[src/rtl/wht_blk_sched_if.sv]
// Bus bundle between the WHT block scheduler and its environment: two column
// requesters, the shared WHT core, the response channel and the status flags.
// master = environment side (requesters + core), slave = scheduler side.
interface wht_blk_sched_if #(
  parameter int WIDTH0 = 8,
  parameter int WIDTH2 = 13
);
  // Requester 0 column channel
  logic [4*WIDTH0-1:0] req0_col;
  logic                req0_valid;
  logic                req0_ready;

  // Requester 1 column channel
  logic [4*WIDTH0-1:0] req1_col;
  logic                req1_valid;
  logic                req1_ready;

  // Column stream into the WHT core
  logic [4*WIDTH0-1:0] core_blk_o;
  logic                core_blk_valid_o;

  // Row stream out of the WHT core
  logic [4*WIDTH2-1:0] core_pix_i;
  logic                core_ovalid_i;

  // Response channel back to the owning requester
  logic [4*WIDTH2-1:0] rsp_data;
  logic                rsp_valid;
  logic                rsp_id;
  logic                rsp_last;

  // Status
  logic                busy;
  logic                err_o;
  logic                timeout_o;

  modport master (
    output req0_col, req0_valid,
    input  req0_ready,
    output req1_col, req1_valid,
    input  req1_ready,
    input  core_blk_o, core_blk_valid_o,
    output core_pix_i, core_ovalid_i,
    input  rsp_data, rsp_valid, rsp_id, rsp_last,
    input  busy, err_o, timeout_o
  );

  modport slave (
    input  req0_col, req0_valid,
    output req0_ready,
    input  req1_col, req1_valid,
    output req1_ready,
    output core_blk_o, core_blk_valid_o,
    input  core_pix_i, core_ovalid_i,
    output rsp_data, rsp_valid, rsp_id, rsp_last,
    output busy, err_o, timeout_o
  );
endinterface

[src/rtl/wht_blk_sched.sv]
// Round-robin scheduler sharing one 4x4 Walsh-Hadamard core between two
// block requesters. One block (4 columns in, 4 rows out) is in flight at a
// time: IDLE grants, ISSUE forwards 4 contiguous columns to the core, DRAIN
// returns the 4 core rows tagged with the owner's ID.
//
// Optional build macro WHT_SCHED_TIMEOUT_EN: adds a drain watchdog that
// abandons a block when the core stalls for TIMEOUT cycles in DRAIN.
// Without it DRAIN waits indefinitely and timeout_o is constant 0.
module wht_blk_sched #(
  parameter int WIDTH0  = 8,
  parameter int WIDTH2  = 13,
  parameter int TIMEOUT = 64
) (
  input  logic           clk,
  input  logic           rst,
  wht_blk_sched_if.slave bus
);

  localparam int COL_W = 4 * WIDTH0;
  localparam int ROW_W = 4 * WIDTH2;

  typedef enum logic [1:0] {
    S_IDLE  = 2'd0,
    S_ISSUE = 2'd1,
    S_DRAIN = 2'd2
  } state_t;

  state_t             state_q, state_d;

  // Arbitration
  logic               grant_q, grant_d;
  logic               last_grant_q, last_grant_d;

  // Block progress
  logic [1:0]         beat_cnt_q, beat_cnt_d;
  logic [1:0]         row_cnt_q, row_cnt_d;

  // Sticky protocol error
  logic               err_q, err_d;

  // Column register toward the core
  logic [COL_W-1:0]   core_blk_q, core_blk_d;
  logic               core_blk_valid_q, core_blk_valid_d;

  // Response register
  logic [ROW_W-1:0]   rsp_data_q, rsp_data_d;
  logic               rsp_valid_q, rsp_valid_d;
  logic               rsp_id_q, rsp_id_d;
  logic               rsp_last_q, rsp_last_d;

  // Granted-requester view and per-cycle events
  logic               sel_valid;
  logic [COL_W-1:0]   sel_col;
  logic               accept;
  logic               drain_done;
  logic               row_accept;
  logic               wd_fire;

  // Mux the granted requester onto a single column channel
  always_comb begin
    sel_valid = bus.req0_valid;
    sel_col   = bus.req0_col;
    if (grant_q) begin
      sel_valid = bus.req1_valid;
      sel_col   = bus.req1_col;
    end
  end

  // Ready is high for the whole ISSUE state, so valid alone decides acceptance
  assign accept     = (state_q == S_ISSUE) && sel_valid;
  assign row_accept = (state_q == S_DRAIN) && bus.core_ovalid_i && !drain_done;

`ifdef WHT_SCHED_TIMEOUT_EN
  localparam int WD_W = $clog2(TIMEOUT + 1);

  logic [WD_W-1:0] wd_cnt_q, wd_cnt_d;
  logic            timeout_q, timeout_d;

  // DRAIN finishes after the rsp_last beat has been driven or the watchdog fired
  assign drain_done = rsp_last_q || timeout_q;

  assign wd_fire = (state_q == S_DRAIN) && !drain_done && !bus.core_ovalid_i &&
                   (wd_cnt_q == WD_W'(TIMEOUT - 1));

  // Watchdog counts idle DRAIN cycles; any core row restarts it
  always_comb begin
    wd_cnt_d  = '0;
    timeout_d = wd_fire;
    if ((state_q == S_DRAIN) && !drain_done && !bus.core_ovalid_i) begin
      wd_cnt_d = wd_cnt_q + WD_W'(1);
    end
  end

  // Watchdog registers
  always_ff @(posedge clk) begin
    if (rst) begin
      wd_cnt_q  <= '0;
      timeout_q <= 1'b0;
    end else begin
      wd_cnt_q  <= wd_cnt_d;
      timeout_q <= timeout_d;
    end
  end

  assign bus.timeout_o = timeout_q;
`else
  // DRAIN finishes once the rsp_last beat has been driven
  assign drain_done = rsp_last_q;
  assign wd_fire    = 1'b0;
  // No watchdog in this build; the comparison is constant 0 for any legal TIMEOUT
  assign bus.timeout_o = (TIMEOUT < 0);
`endif

  // FSM state register
  always_ff @(posedge clk) begin
    if (rst) begin
      state_q <= S_IDLE;
    end else begin
      state_q <= state_d;
    end
  end

  // FSM next-state logic; no DRAIN->ISSUE bypass, every grant goes through IDLE
  always_comb begin
    state_d = state_q;
    case (state_q)
      S_IDLE: begin
        if (bus.req0_valid || bus.req1_valid) begin
          state_d = S_ISSUE;
        end
      end
      S_ISSUE: begin
        if (accept && (beat_cnt_q == 2'd3)) begin
          state_d = S_DRAIN;
        end
      end
      S_DRAIN: begin
        if (drain_done) begin
          state_d = S_IDLE;
        end
      end
      default: state_d = S_IDLE;
    endcase
  end

  // FSM outputs decoded from the current state
  always_comb begin
    bus.req0_ready = (state_q == S_ISSUE) && !grant_q;
    bus.req1_ready = (state_q == S_ISSUE) && grant_q;
    bus.busy       = (state_q != S_IDLE);
  end

  // Arbitration, beat/row bookkeeping, column and response capture, error flag
  always_comb begin
    grant_d          = grant_q;
    last_grant_d     = last_grant_q;
    beat_cnt_d       = beat_cnt_q;
    row_cnt_d        = row_cnt_q;
    err_d            = err_q;
    core_blk_d       = core_blk_q;
    core_blk_valid_d = 1'b0;
    rsp_data_d       = rsp_data_q;
    rsp_valid_d      = 1'b0;
    rsp_id_d         = rsp_id_q;
    rsp_last_d       = 1'b0;

    case (state_q)
      S_IDLE: begin
        // Counters restart here so an abandoned block leaves nothing behind
        beat_cnt_d = 2'd0;
        row_cnt_d  = 2'd0;
        if (bus.req0_valid && bus.req1_valid) begin
          grant_d      = !last_grant_q;
          last_grant_d = !last_grant_q;
        end else if (bus.req0_valid) begin
          grant_d      = 1'b0;
          last_grant_d = 1'b0;
        end else if (bus.req1_valid) begin
          grant_d      = 1'b1;
          last_grant_d = 1'b1;
        end
      end
      S_ISSUE: begin
        if (accept) begin
          core_blk_d       = sel_col;
          core_blk_valid_d = 1'b1;
          beat_cnt_d       = beat_cnt_q + 2'd1;
        end else if (beat_cnt_q != 2'd0) begin
          // The core needs 4 back-to-back columns; a hole mid-block is fatal
          // to the result but we still finish the block to stay in step
          err_d = 1'b1;
        end
      end
      S_DRAIN: begin
        if (row_accept) begin
          rsp_data_d  = bus.core_pix_i;
          rsp_valid_d = 1'b1;
          rsp_id_d    = grant_q;
          rsp_last_d  = (row_cnt_q == 2'd3);
          row_cnt_d   = row_cnt_q + 2'd1;
        end
      end
      default: ;
    endcase

    // Core rows outside an open DRAIN window are dropped and flagged
    if (bus.core_ovalid_i && !row_accept) begin
      err_d = 1'b1;
    end
    if (wd_fire) begin
      err_d = 1'b1;
    end
  end

  // Control and output registers; everything clears so outputs read 0 after reset
  always_ff @(posedge clk) begin
    if (rst) begin
      grant_q          <= 1'b0;
      last_grant_q     <= 1'b1;
      beat_cnt_q       <= 2'd0;
      row_cnt_q        <= 2'd0;
      err_q            <= 1'b0;
      core_blk_q       <= '0;
      core_blk_valid_q <= 1'b0;
      rsp_data_q       <= '0;
      rsp_valid_q      <= 1'b0;
      rsp_id_q         <= 1'b0;
      rsp_last_q       <= 1'b0;
    end else begin
      grant_q          <= grant_d;
      last_grant_q     <= last_grant_d;
      beat_cnt_q       <= beat_cnt_d;
      row_cnt_q        <= row_cnt_d;
      err_q            <= err_d;
      core_blk_q       <= core_blk_d;
      core_blk_valid_q <= core_blk_valid_d;
      rsp_data_q       <= rsp_data_d;
      rsp_valid_q      <= rsp_valid_d;
      rsp_id_q         <= rsp_id_d;
      rsp_last_q       <= rsp_last_d;
    end
  end

  assign bus.core_blk_o       = core_blk_q;
  assign bus.core_blk_valid_o = core_blk_valid_q;
  assign bus.rsp_data         = rsp_data_q;
  assign bus.rsp_valid        = rsp_valid_q;
  assign bus.rsp_id           = rsp_id_q;
  assign bus.rsp_last         = rsp_last_q;
  assign bus.err_o            = err_q;

endmodule

[src/flat_wrapper.sv]
// flat-port wrapper written by rule: the top's interface ports become plain ports
module wht_blk_sched_flat 
#(
  parameter int WIDTH0  = 8,
  parameter int WIDTH2  = 13,
  parameter int TIMEOUT = 64
)
  (clk, rst, bus_req0_col, bus_req0_valid, bus_req0_ready, bus_req1_col, bus_req1_valid, bus_req1_ready, bus_core_blk_o, bus_core_blk_valid_o, bus_core_pix_i, bus_core_ovalid_i, bus_rsp_data, bus_rsp_valid, bus_rsp_id, bus_rsp_last, bus_busy, bus_err_o, bus_timeout_o);
  wht_blk_sched_if #(.WIDTH0(WIDTH0), .WIDTH2(WIDTH2)) bus_i ();
  input  logic clk;
  input  logic rst;
  input wire logic [$bits(bus_i.req0_col)-1:0] bus_req0_col;
  input wire logic [$bits(bus_i.req0_valid)-1:0] bus_req0_valid;
  output wire logic [$bits(bus_i.req0_ready)-1:0] bus_req0_ready;
  input wire logic [$bits(bus_i.req1_col)-1:0] bus_req1_col;
  input wire logic [$bits(bus_i.req1_valid)-1:0] bus_req1_valid;
  output wire logic [$bits(bus_i.req1_ready)-1:0] bus_req1_ready;
  output wire logic [$bits(bus_i.core_blk_o)-1:0] bus_core_blk_o;
  output wire logic [$bits(bus_i.core_blk_valid_o)-1:0] bus_core_blk_valid_o;
  input wire logic [$bits(bus_i.core_pix_i)-1:0] bus_core_pix_i;
  input wire logic [$bits(bus_i.core_ovalid_i)-1:0] bus_core_ovalid_i;
  output wire logic [$bits(bus_i.rsp_data)-1:0] bus_rsp_data;
  output wire logic [$bits(bus_i.rsp_valid)-1:0] bus_rsp_valid;
  output wire logic [$bits(bus_i.rsp_id)-1:0] bus_rsp_id;
  output wire logic [$bits(bus_i.rsp_last)-1:0] bus_rsp_last;
  output wire logic [$bits(bus_i.busy)-1:0] bus_busy;
  output wire logic [$bits(bus_i.err_o)-1:0] bus_err_o;
  output wire logic [$bits(bus_i.timeout_o)-1:0] bus_timeout_o;
  assign bus_i.req0_col = bus_req0_col;
  assign bus_i.req0_valid = bus_req0_valid;
  assign bus_req0_ready = bus_i.req0_ready;
  assign bus_i.req1_col = bus_req1_col;
  assign bus_i.req1_valid = bus_req1_valid;
  assign bus_req1_ready = bus_i.req1_ready;
  assign bus_core_blk_o = bus_i.core_blk_o;
  assign bus_core_blk_valid_o = bus_i.core_blk_valid_o;
  assign bus_i.core_pix_i = bus_core_pix_i;
  assign bus_i.core_ovalid_i = bus_core_ovalid_i;
  assign bus_rsp_data = bus_i.rsp_data;
  assign bus_rsp_valid = bus_i.rsp_valid;
  assign bus_rsp_id = bus_i.rsp_id;
  assign bus_rsp_last = bus_i.rsp_last;
  assign bus_busy = bus_i.busy;
  assign bus_err_o = bus_i.err_o;
  assign bus_timeout_o = bus_i.timeout_o;
  wht_blk_sched #(.WIDTH0(WIDTH0), .WIDTH2(WIDTH2), .TIMEOUT(TIMEOUT)) u_core (.clk(clk), .rst(rst), .bus(bus_i));
endmodule
[config.mk]
export PLATFORM = asap7
export DESIGN_NAME = wht_blk_sched_flat
export DESIGN_NICKNAME = d
export VERILOG_FILES = /design/src/rtl/wht_blk_sched_if.sv /design/src/rtl/wht_blk_sched.sv /design/src/flat_wrapper.sv
export SDC_FILE = /design/constraint.sdc
export NUM_CORES = 1
export LEC_CHECK = 0
export ABC_AREA = 1
export BUFFER_PORTS_ARGS = -buffer_cell BUFx2_ASAP7_75t_R
export CORE_MARGIN = 3
export CORE_UTILIZATION = 45
export CORNER = BC
export CTS_BUF_LIST = BUFx4_ASAP7_75t_R
export DETAILED_ROUTE_END_ITERATION = 16
export HOLD_SLACK_MARGIN = 15.0
export PLACE_DENSITY_LB_ADDON = 0.25
export SETUP_SLACK_MARGIN = 15.0
export SYNTH_ARGS = -nofsm -noshare
export SYNTH_HDL_FRONTEND = slang
export SYNTH_SLANG_ARGS = --single-unit
[constraint.sdc]
# times in ps, capacitances in fF
create_clock -name clk -period 395 [get_ports clk]
set_input_delay 39.5 -clock clk [delete_from_list [all_inputs] [get_ports clk]]
set_output_delay 39.5 -clock clk [all_outputs]
set_load 2 [all_outputs]
==> results.sh, run 1 <==
export IMPL_cts_root_buf="BUFx4"
export IMPL_stdcell_count=1006
export IMPL_vias_per_cell=5.69
export IMPL_row_count=47
export IMPL_m4WireLength_um=245
export IMPL_final_antenna_net_count=0
export IMPL_crit_arrival_ps=297
export IMPL_wl_um=2070
export IMPL_clk_pin_slew_worst_paths_ps=21
export IMPL_cts_max_level=3
export IMPL_slowest_delay_ps=43
export IMPL_critPathRequiredTime_ps=435
export IMPL_cts_tree="built"
export IMPL_diodes=0
export IMPL_p_leak_nw=58.7
export IMPL_cts_setup_buffers=0
export IMPL_endpoint_kind="register"
export IMPL_grt_max_degree=60
export IMPL_portBuffers=212
export IMPL_start_kind="register"
export IMPL_coreArea_um2=164
export IMPL_tightest_slew_ps=195
export IMPL_die_h_um=19.0
export IMPL_slew_headroom_pct=39.2
export IMPL_grt_pass1_wl_um=3120
export IMPL_whs_ps=17.7
export IMPL_grt_use_total_pct=6.90
export IMPL_initial_core_util_pct=46.2
export IMPL_drive_above_1_share_pct=50.2
export IMPL_post_cts_resized_instances=0
export IMPL_grt_ovfl_total=0
export IMPL_dr_pass1_iters=4
export IMPL_rsz0062_at_grt="false"
export IMPL_clk_latency_ps=49
export IMPL_fmax_ghz=3.88
export IMPL_hold_end="u_core.bus.core_blk_o[6]"
export IMPL_avgSynthCellArea_um2=0.124
export IMPL_fp_dieW_um=19.0
export IMPL_power_density_nw_per_um2=9410
export IMPL_r2r_start="u_core.grant_q"
export IMPL_wl_per_cell_um=2.05
export IMPL_drcViolationCount=0
export IMPL_grt_pass1_vias=5870
export IMPL_wl_m2_um=639
export IMPL_setup_viol=0
export IMPL_ys_ff_latch=97
export IMPL_status="finished clean"
export IMPL_place_ws_ps=142
export IMPL_syn_area_um2=75.6
export IMPL_setup_tns_ps=0
export IMPL_fin_crit_sh_pct=65.2
export IMPL_cts_sinks=97
export IMPL_drv_cap=0
export IMPL_area_delta_synth_final_pct=31.9
export IMPL_dp_hpwl_um=1630
export IMPL_io_pins=214
export IMPL_cts_made_buffers=9
export IMPL_rrSetupSlack_ps=138
export IMPL_route_m3_wl_um=916
export IMPL_fin_crit_ps=257
export IMPL_hold_start="bus_req1_col[6]"
export IMPL_synth_cells=611
export IMPL_die_area_um2=360
export IMPL_critical_path_most_common_cell="NOR2x2"
export IMPL_globalplace_congestion=0.550
export IMPL_skew_ps=3.28
export IMPL_synth_nets=732
export IMPL_setup_slack_ps=138
export IMPL_worst_path_max_delay_cell="INVx4"
export IMPL_cts_path_max_buffers=2
export IMPL_worst_path_buf_inv=3
export IMPL_r2r_cells=8
export IMPL_dp_cells=886
export IMPL_r2r_end="u_core.bus.core_blk_o[15]"
export IMPL_max_vdd_ir_drop_v=0.00260
export IMPL_drtIter0Drc=48
export IMPL_totalPowerFinal_w=0.000939
export IMPL_fin_nets=1028
export IMPL_finalMaxSlewViolations=0
export IMPL_hold_class="input port to register"
export IMPL_path_delay_family="buffers and inverters"
export IMPL_vias=5723
export IMPL_hold_path_depth=4
export IMPL_postCtsHoldBufs=103
export IMPL_critPathMaxFanout=36
export IMPL_ys_types=22
export IMPL_ys_warn_count=1
export IMPL_seq_area_frac_synth_pct=37.4
export IMPL_timing_hold_violations_final=0
export IMPL_path_class="register to register"
export IMPL_path_cells="BUFx3 > INVx4 > NAND2x2 > NAND2x2 > NOR2x2 > INVx4 > NOR2x2 > NOR2x2"
[cell usage in the layout (no fill, tap or decap)]
master    netlist  final
INVx1          98     98
NAND2x1         9      9
INVx5           0      1
NOR2x1        111    111
BUFx2          25    316
OAI21x1        39     39
NAND3x1         4      4
BUFx6f          5      1
AND3x1          2      2
INVx4           2      3
NAND2x2         4      4
BUFx3           4      5
INVx3           1      1
NOR2x2         72     72
TIELOx1         1      1
INVx2           2      6
OA21x2          3      3
NAND3x2         1      1
AND2x2         35     35
BUFx4           0     10
DFFHQNx1       97     97
AOI21x1         7      7
AO21x1         86     86
[where the power goes]
part	internal [W]	total, W	switching (W)
sequential	0.000416	0.000430	0.0000139
clock	0.0000676	0.000196	0.000128
combinational	0.000139	0.000314	0.000175
total	0.000622	0.000939	0.000317
[worst reg2reg max path, stage by stage, from the launching register on]
cell      delay [ps]
DFFHQNx1          37
BUFx3             31
INVx4             38
NAND2x2           15
NAND2x2           13
NOR2x2            12
INVx4             44
NOR2x2            49
NOR2x2             9
[sequential cells by signal, indices dropped and copies added, names as in the netlist, 2 cells and up]
| signal | count |
|---|---|
| u_core.bus.core_blk_o | 32 |
| u_core.row_cnt_q | 2 |
| u_core.state_q | 2 |
| u_core.beat_cnt_q | 2 |
| u_core.bus.rsp_data | 52 |
[layout make-up]
cell class | count | area, um^2
Inverter | 103 | 4.65
Fill cell | 821 | 64.0
Sequential cell | 97 | 28.3
Multi-Input combinational cell | 373 | 38.9
Tie cell | 1 | 0.0437
Timing Repair Buffer | 322 | 23.6
Clock inverter | 6 | 0.423
Clock buffer | 10 | 1.02
Tap cell | 94 | 2.74
[Yosys cell counts (all sizes together)]
cell | instances | share of area, %
NAND2 | 13 | 1.8
DFFHQN | 97 | 37
INV | 103 | 6.2
NOR2 | 183 | 27
BUF | 37 | 4.9
AND3 | 2 | 0.23
AND2 | 35 | 4.0
TIELO | 1 | 0.058
NAND3 | 5 | 1.2
AO21 | 86 | 9.9
OAI21 | 39 | 6.0
OA21 | 3 | 0.40
AOI21 | 7 | 1.1
[routing by layer]
| layer | share of wire [%] | GRT usage [%] | up-vias |
|---|---|---|---|
| M4 | 12 | 4.21 | 149 |
| M1 | - | - | 2427 |
| M2 | 31 | 11.4 | 2817 |
| M5 | 13 | 5.48 | 0 |
| M7 | 0 | 0 | - |
| M3 | 44 | 13.1 | 330 |
| M6 | 0 | 0 | 0 |
[stage by stage]
stage	util (%)	cell area [um^2]
after floorplan	-	75.6
after global placement	55.4	90.7
after detailed placement	55.4	90.7
after CTS	60.8	99.7
after global routing	60.9	99.7
final	60.9	99.7
[how the worst max path moves through the flow]
stage	cells past startpoint	slack, ps	end	startpoint
finish	8	138	u_core.bus.core_blk_o[15]	u_core.grant_q
global route	8	125	u_core.bus.core_blk_o[15]	u_core.grant_q
CTS	8	142	u_core.bus.core_blk_o[15]	u_core.grant_q
detailed placement	8	142	u_core.bus.core_blk_o[23]	u_core.grant_q
global placement	8	149	u_core.bus.core_blk_o[20]	u_core.grant_q
floorplan	9	225	u_core.bus.core_blk_o[9]	u_core.grant_q
[kinds of logic after synthesis]
group / after synthesis / synth area share, %
compound gates: 135 / 17.5
buf+inv: 140 / 11.0
flops: 97 / 37.4
other cells: 1 / 0.0578
simple gates: 238 / 34.1
No activity file was read; power rests on OpenSTA's default activity.
==> run 2: changes to the inputs <==
==> constraint.sdc (replaced) <==
# times in ps, capacitances in fF
create_clock -name clk -period 240 [get_ports clk]
set_input_delay 24 -clock clk [delete_from_list [all_inputs] [get_ports clk]]
set_output_delay 24 -clock clk [all_outputs]
set_load 2 [all_outputs]
==> results.sh, run 2 (synthesis gave the netlist of run 1 again) <==
export IMPL_hold_start="bus_req0_col[19]"
export IMPL_dp_hpwl_um=1670
export IMPL_cts_max_level=3
export IMPL_wl_um=2210
export IMPL_cts_tree="built"
export IMPL_cp_startpoint="u_core.grant_q"
export IMPL_tightest_slew_ps=109
export IMPL_grt_use_total_pct=7.23
export IMPL_largest_reg_flops=52
export IMPL_cts_root_buf="BUFx4"
export IMPL_clk_pin_slew_worst_paths_ps=21
export IMPL_max_vdd_ir_drop_v=0.00611
export IMPL_grt_max_degree=41
export IMPL_start_kind="register"
export IMPL_drcViolationCount=0
export IMPL_rrSetupSlack_ps=35
export IMPL_fin_nets=1154
export IMPL_r2r_start="u_core.state_q[1]"
export IMPL_finalMaxSlewViolations=0
export IMPL_final_common_cell="BUFx2"
export IMPL_io_pins=214
export IMPL_r2r_cells=6
export IMPL_fillers=826
export IMPL_drtIter0Drc=76
export IMPL_cts_path_max_buffers=2
export IMPL_final_cell_mix="BUFx2, NOR2x1, INVx1, DFFHQNx1, AO21x1"
export IMPL_clk_latency_ps=49
export IMPL_vias=6343
export IMPL_hold_end="u_core.bus.core_blk_o[19]"
export IMPL_initial_core_util_pct=46.2
export IMPL_globalplace_congestion=0.530
export IMPL_die_h_um=19.0
export IMPL_path_class="register to primary output"
export IMPL_area_delta_synth_final_pct=44.6
export IMPL_coreArea_um2=164
export IMPL_design_area_um2=109
export IMPL_die_area_um2=360
export IMPL_place_area_um2=91.7
export IMPL_hold_path_depth=5
export IMPL_p_leak_nw=66.6
export IMPL_whs_ps=16.3
export IMPL_fmax_ghz=4.73
export IMPL_drive_above_1_share_pct=56.3
export IMPL_setup_viol=0
export IMPL_slew_headroom_pct=65.8
export IMPL_skew_ps=3.27
export IMPL_grt_ovfl_total=0
export IMPL_timing_hold_violations_final=0
export IMPL_fin_crit_ps=212
export IMPL_rsz0062_at_grt="false"
export IMPL_hold_class="input port to register"
export IMPL_seq_area_um2=28.3
export IMPL_fin_crit_sh_pct=88.2
export IMPL_totalPowerFinal_w=0.00159
export IMPL_status="finished clean"
export IMPL_crit_arrival_ps=188
export IMPL_drv_cap=0
export IMPL_multi_input_area_um2=38.9
export IMPL_power_density_nw_per_um2=14500
export IMPL_vias_per_cell=5.60
export IMPL_portBuffers=212
export IMPL_critPathMaxFanout=34
export IMPL_fp_dieW_um=19.0
export IMPL_cts_made_buffers=9
export IMPL_critPathRequiredTime_ps=216
export IMPL_dr_pass1_iters=3
export IMPL_grt_pass1_wl_um=3280
export IMPL_final_antenna_net_count=0
export IMPL_wl_per_cell_um=1.95
export IMPL_setup_tns_ps=0
export IMPL_endpoint_kind="primary output"
export IMPL_diodes=0
export IMPL_grt_pass1_vias=6380
export IMPL_cts_sinks=97
export IMPL_row_count=47
export IMPL_r2r_end="u_core.bus.rsp_data[10]"
## run 2: area by class of cell
type | count | area share, %
multi-input cells | 373 | 35.6
well taps | 94 | 2.51
clock buffers | 10 | 0.933
inverters | 103 | 4.25
repair buffers | 448 | 30.4
clock inverters | 6 | 0.387
flip-flops and latches | 97 | 25.9
tie cells | 1 | 0.0400
## run 2: how the worst max path moves through the flow
stage | to | slack [ps] | depth (start not counted)
after global routing | bus_req0_ready | 19 | 4
after detailed placement | u_core.bus.core_blk_o[16] | 39 | 5
after CTS | bus_req0_ready | 23 | 4
after global placement | u_core.bus.core_blk_o[20] | 44 | 5
final | bus_req0_ready | 28 | 4
after floorplan | u_core.bus.core_blk_o[9] | 70 | 9
## run 2: through the flow
step | instances | utilization [%] | worst slack (ps)
6_report | 1132 | 66.8 | 28.4
5_1_grt | 1132 | 66.8 | 19.3
4_1_cts | 1092 | 65.0 | 22.8
3_5_place_dp | 893 | 56.0 | 38.7
3_3_place_gp | 893 | 56.0 | 43.8
2_1_floorplan | 611 | - | 70.4
## run 2: worst max-delay path: stages (launching register included)
cell,delay (ps)
DFFHQNx1,54
INVx4,11
BUFx3,32
NOR2x1,19
BUFx2,20
## run 2: power breakdown
| group | internal [W] | switching, W | total [W] |
|---|---|---|---|
| Combinational | 0.000258 | 0.000303 | 0.000561 |
| Clock | 0.000111 | 0.000212 | 0.000323 |
| Sequential | 0.000684 | 0.0000227 | 0.000707 |
## run 2: timing repair
item,in CTS,in global routing
endpoints found under the hold margin,92,31
setup endpoints to repair,0,0
gates resized for setup,0,0
setup buffers,0,0
hold buffers,183,40
## run 2: routing by layer
metal / track usage, % / vias to the layer above / wire length [um]
M5: 5.17 / 0 / 247
M7: 0 / - / 0
M3: 14.7 / 359 / 1050
M6: 0 / 0 / 0
M4: 3.65 / 152 / 239
M2: 11.9 / 3153 / 673
M1: - / 2679 / -
==> run 3: changes to the inputs <==
--- a/config.mk
+++ b/config.mk
@@ -7,8 +7,10 @@
 export LEC_CHECK = 0
 export ABC_AREA = 1
 export BUFFER_PORTS_ARGS = -buffer_cell BUFx2_ASAP7_75t_R
+export CELL_PAD_IN_SITES_DETAIL_PLACEMENT = 0
+export CELL_PAD_IN_SITES_GLOBAL_PLACEMENT = 1
 export CORE_MARGIN = 3
-export CORE_UTILIZATION = 45
+export CORE_UTILIZATION = 39
 export CORNER = BC
 export CTS_BUF_LIST = BUFx4_ASAP7_75t_R
 export DETAILED_ROUTE_END_ITERATION = 16
==> results.sh, run 3 (synthesis gave the netlist of run 1 again) <==
export IMPL_grt_use_total_pct=6.41
export IMPL_globalplace_congestion=0.535
export IMPL_final_common_cell="BUFx2"
export IMPL_grt_pass1_wl_um=3160
export IMPL_fillers=1012
export IMPL_skew_ps=3.09
export IMPL_path_class="register to primary output"
export IMPL_die_h_um=19.9
export IMPL_post_cts_resized_instances=0
export IMPL_hold_class="input port to register"
export IMPL_critPathRequiredTime_ps=216
export IMPL_crit_arrival_ps=188
export IMPL_dr_pass1_iters=3
export IMPL_place_ws_ps=47.7
export IMPL_final_util_pct=60.5
export IMPL_hold_path_depth=6
export IMPL_drv_cap=0
export IMPL_cts_path_max_buffers=2
export IMPL_setup_tns_ps=0
export IMPL_drive_above_1_share_pct=58.2
export IMPL_clk_latency_ps=50
export IMPL_setup_slack_ps=28.1
export IMPL_wl_um=2210
export IMPL_grt_ovfl_total=0
export IMPL_die_area_um2=397
export IMPL_highest_signal_layer="M5"
export IMPL_coreArea_um2=187
export IMPL_rrSetupSlack_ps=35
export IMPL_rsz0062_at_grt="false"
export IMPL_fmax_ghz=4.72
export IMPL_internal_power_w=0.00107
export IMPL_grt_pass1_vias=6196
export IMPL_worst_path_buf_inv=3
export IMPL_dp_hpwl_um=1680
export IMPL_cts_made_buffers=9
export IMPL_clk_pin_slew_worst_paths_ps=24
export IMPL_m4WireLength_um=256
export IMPL_drtIter0Drc=80
export IMPL_fp_dieW_um=19.9
export IMPL_finalMaxSlewViolations=0
export IMPL_area_delta_synth_final_pct=49.8
export IMPL_setup_viol=0
export IMPL_p_leak_nw=68.8
export IMPL_cts_tree="built"
export IMPL_route_m3_wl_um=1010
export IMPL_row_count=50
export IMPL_slew_headroom_pct=67.0
export IMPL_vias_per_cell=5.52
export IMPL_worst_path_max_delay_cell="DFFHQNx1"
export IMPL_timing_hold_violations_final=0
export IMPL_fin_crit_ps=212
export IMPL_fin_crit_sh_pct=88.3
export IMPL_cts_sinks=97
export IMPL_hold_end="u_core.bus.rsp_data[7]"
export IMPL_cts_max_level=3
export IMPL_p_clk_share_pct=21.0
export IMPL_path_cells="INVx4 > BUFx3 > NOR2x1 > BUFx2"
export IMPL_grt_max_degree=44
export IMPL_critPathMaxFanout=34
export IMPL_largest_reg_flops=52
export IMPL_diodes=0
export IMPL_slowest_delay_ps=51
export IMPL_switching_share_pct=34.3
export IMPL_wl_per_cell_um=1.87
export IMPL_whs_ps=19.8
export IMPL_io_pins=214
export IMPL_final_cell_mix="BUFx2, NOR2x1, INVx1, DFFHQNx1, AO21x1"
export IMPL_r2r_cells=8
export IMPL_path_delay_family="buffers and inverters"
export IMPL_tightest_slew_ps=106
export IMPL_drcViolationCount=0
export IMPL_status="finished clean"
export IMPL_initial_core_util_pct=40.4
export IMPL_power_frac_seq_pct=43.1
export IMPL_final_antenna_net_count=0
export IMPL_cts_root_buf="BUFx4"
export IMPL_totalPowerFinal_w=0.00163
export IMPL_r2r_start="u_core.state_q[1]"
export IMPL_p_comb_share_pct=35.9
export IMPL_portBuffers=212
export IMPL_hold_start="bus_core_pix_i[7]"
export IMPL_r2r_end="u_core.bus.rsp_data[48]"
export IMPL_start_kind="register"
export IMPL_fin_nets=1202
export IMPL_endpoint_kind="primary output"
export IMPL_vias=6546
export IMPL_wl_m2_um=679
export IMPL_max_vdd_ir_drop_v=0.00552
export IMPL_power_density_nw_per_um2=14400
export IMPL_p_switching_w=0.000560
-- run 3: changes by cell type in the layout (fill, tap and decap cells not counted) --
cell,before,now
INVx2,5,2
BUFx3,6,9
CKINVDCx5p33,0,1
BUFx4,10,9
INVx5,0,2
BUFx2,435,482
BUFx6f,7,5
INVx4,4,5
-- run 3: final cells by class --
class / instances / area, um^2 / share of cell area (%)
inverters: 103 / 4.65 / 4.11
well taps: 100 / 2.92 / 2.57
tie cells: 1 / 0.0437 / 0.0386
multi-input cells: 373 / 38.9 / 34.4
repair buffers: 496 / 36.7 / 32.4
clock inverters: 7 / 0.860 / 0.759
clock buffers: 9 / 0.919 / 0.811
flip-flops and latches: 97 / 28.3 / 25.0
-- run 3: worst min-delay path, cell delays in order --
cell and delay (ps):
BUFx2 10, BUFx2 12, BUFx2 12, NOR2x1 6, BUFx2 12, NOR2x1 7
-- run 3: repair_timing --
item | in CTS | in global routing
hold buffers | 185 | 85
hold endpoints to repair | 94 | 35
setup buffers | 0 | 0
-- run 3: routing by layer --
layer / vias up / global-route usage [%]
M1: 2775 / -
M2: 3283 / 9.97
M3: 340 / 12.9
M4: 148 / 4.43
M5: 0 / 4.33
M6: 0 / 0
M7: - / 0
-- run 3: metrics by stage --
step / cells / cell area [um^2]
3_3_place_gp: 900 / 91.8
2_1_floorplan: 611 / 75.6
5_1_grt: 1186 / 113
3_5_place_dp: 900 / 91.8
6_report: 1186 / 113
4_1_cts: 1101 / 107
-- run 3: worst max path at each step --
stage	startpoint	end	slack, ps	depth (start not counted)
CTS	u_core.grant_q	bus_req0_ready	27	4
floorplan	u_core.grant_q	u_core.bus.core_blk_o[9]	70	9
global route	u_core.grant_q	bus_req0_ready	19	4
detailed placement	u_core.grant_q	u_core.bus.core_blk_o[17]	48	6
global placement	u_core.grant_q	u_core.bus.core_blk_o[24]	51	6
finish	u_core.grant_q	bus_req0_ready	28	4
-- run 3: power by group through the flow --
stage	logic, W	registers, W	clock network (W)
global placement	0.000482	0.000729	0
finish	0.000586	0.000705	0.000343
detailed placement	0.000487	0.000730	0
global route	0.000613	0.000707	0.000367
CTS	0.000546	0.000705	0.000352
floorplan	0.000375	0.000726	0
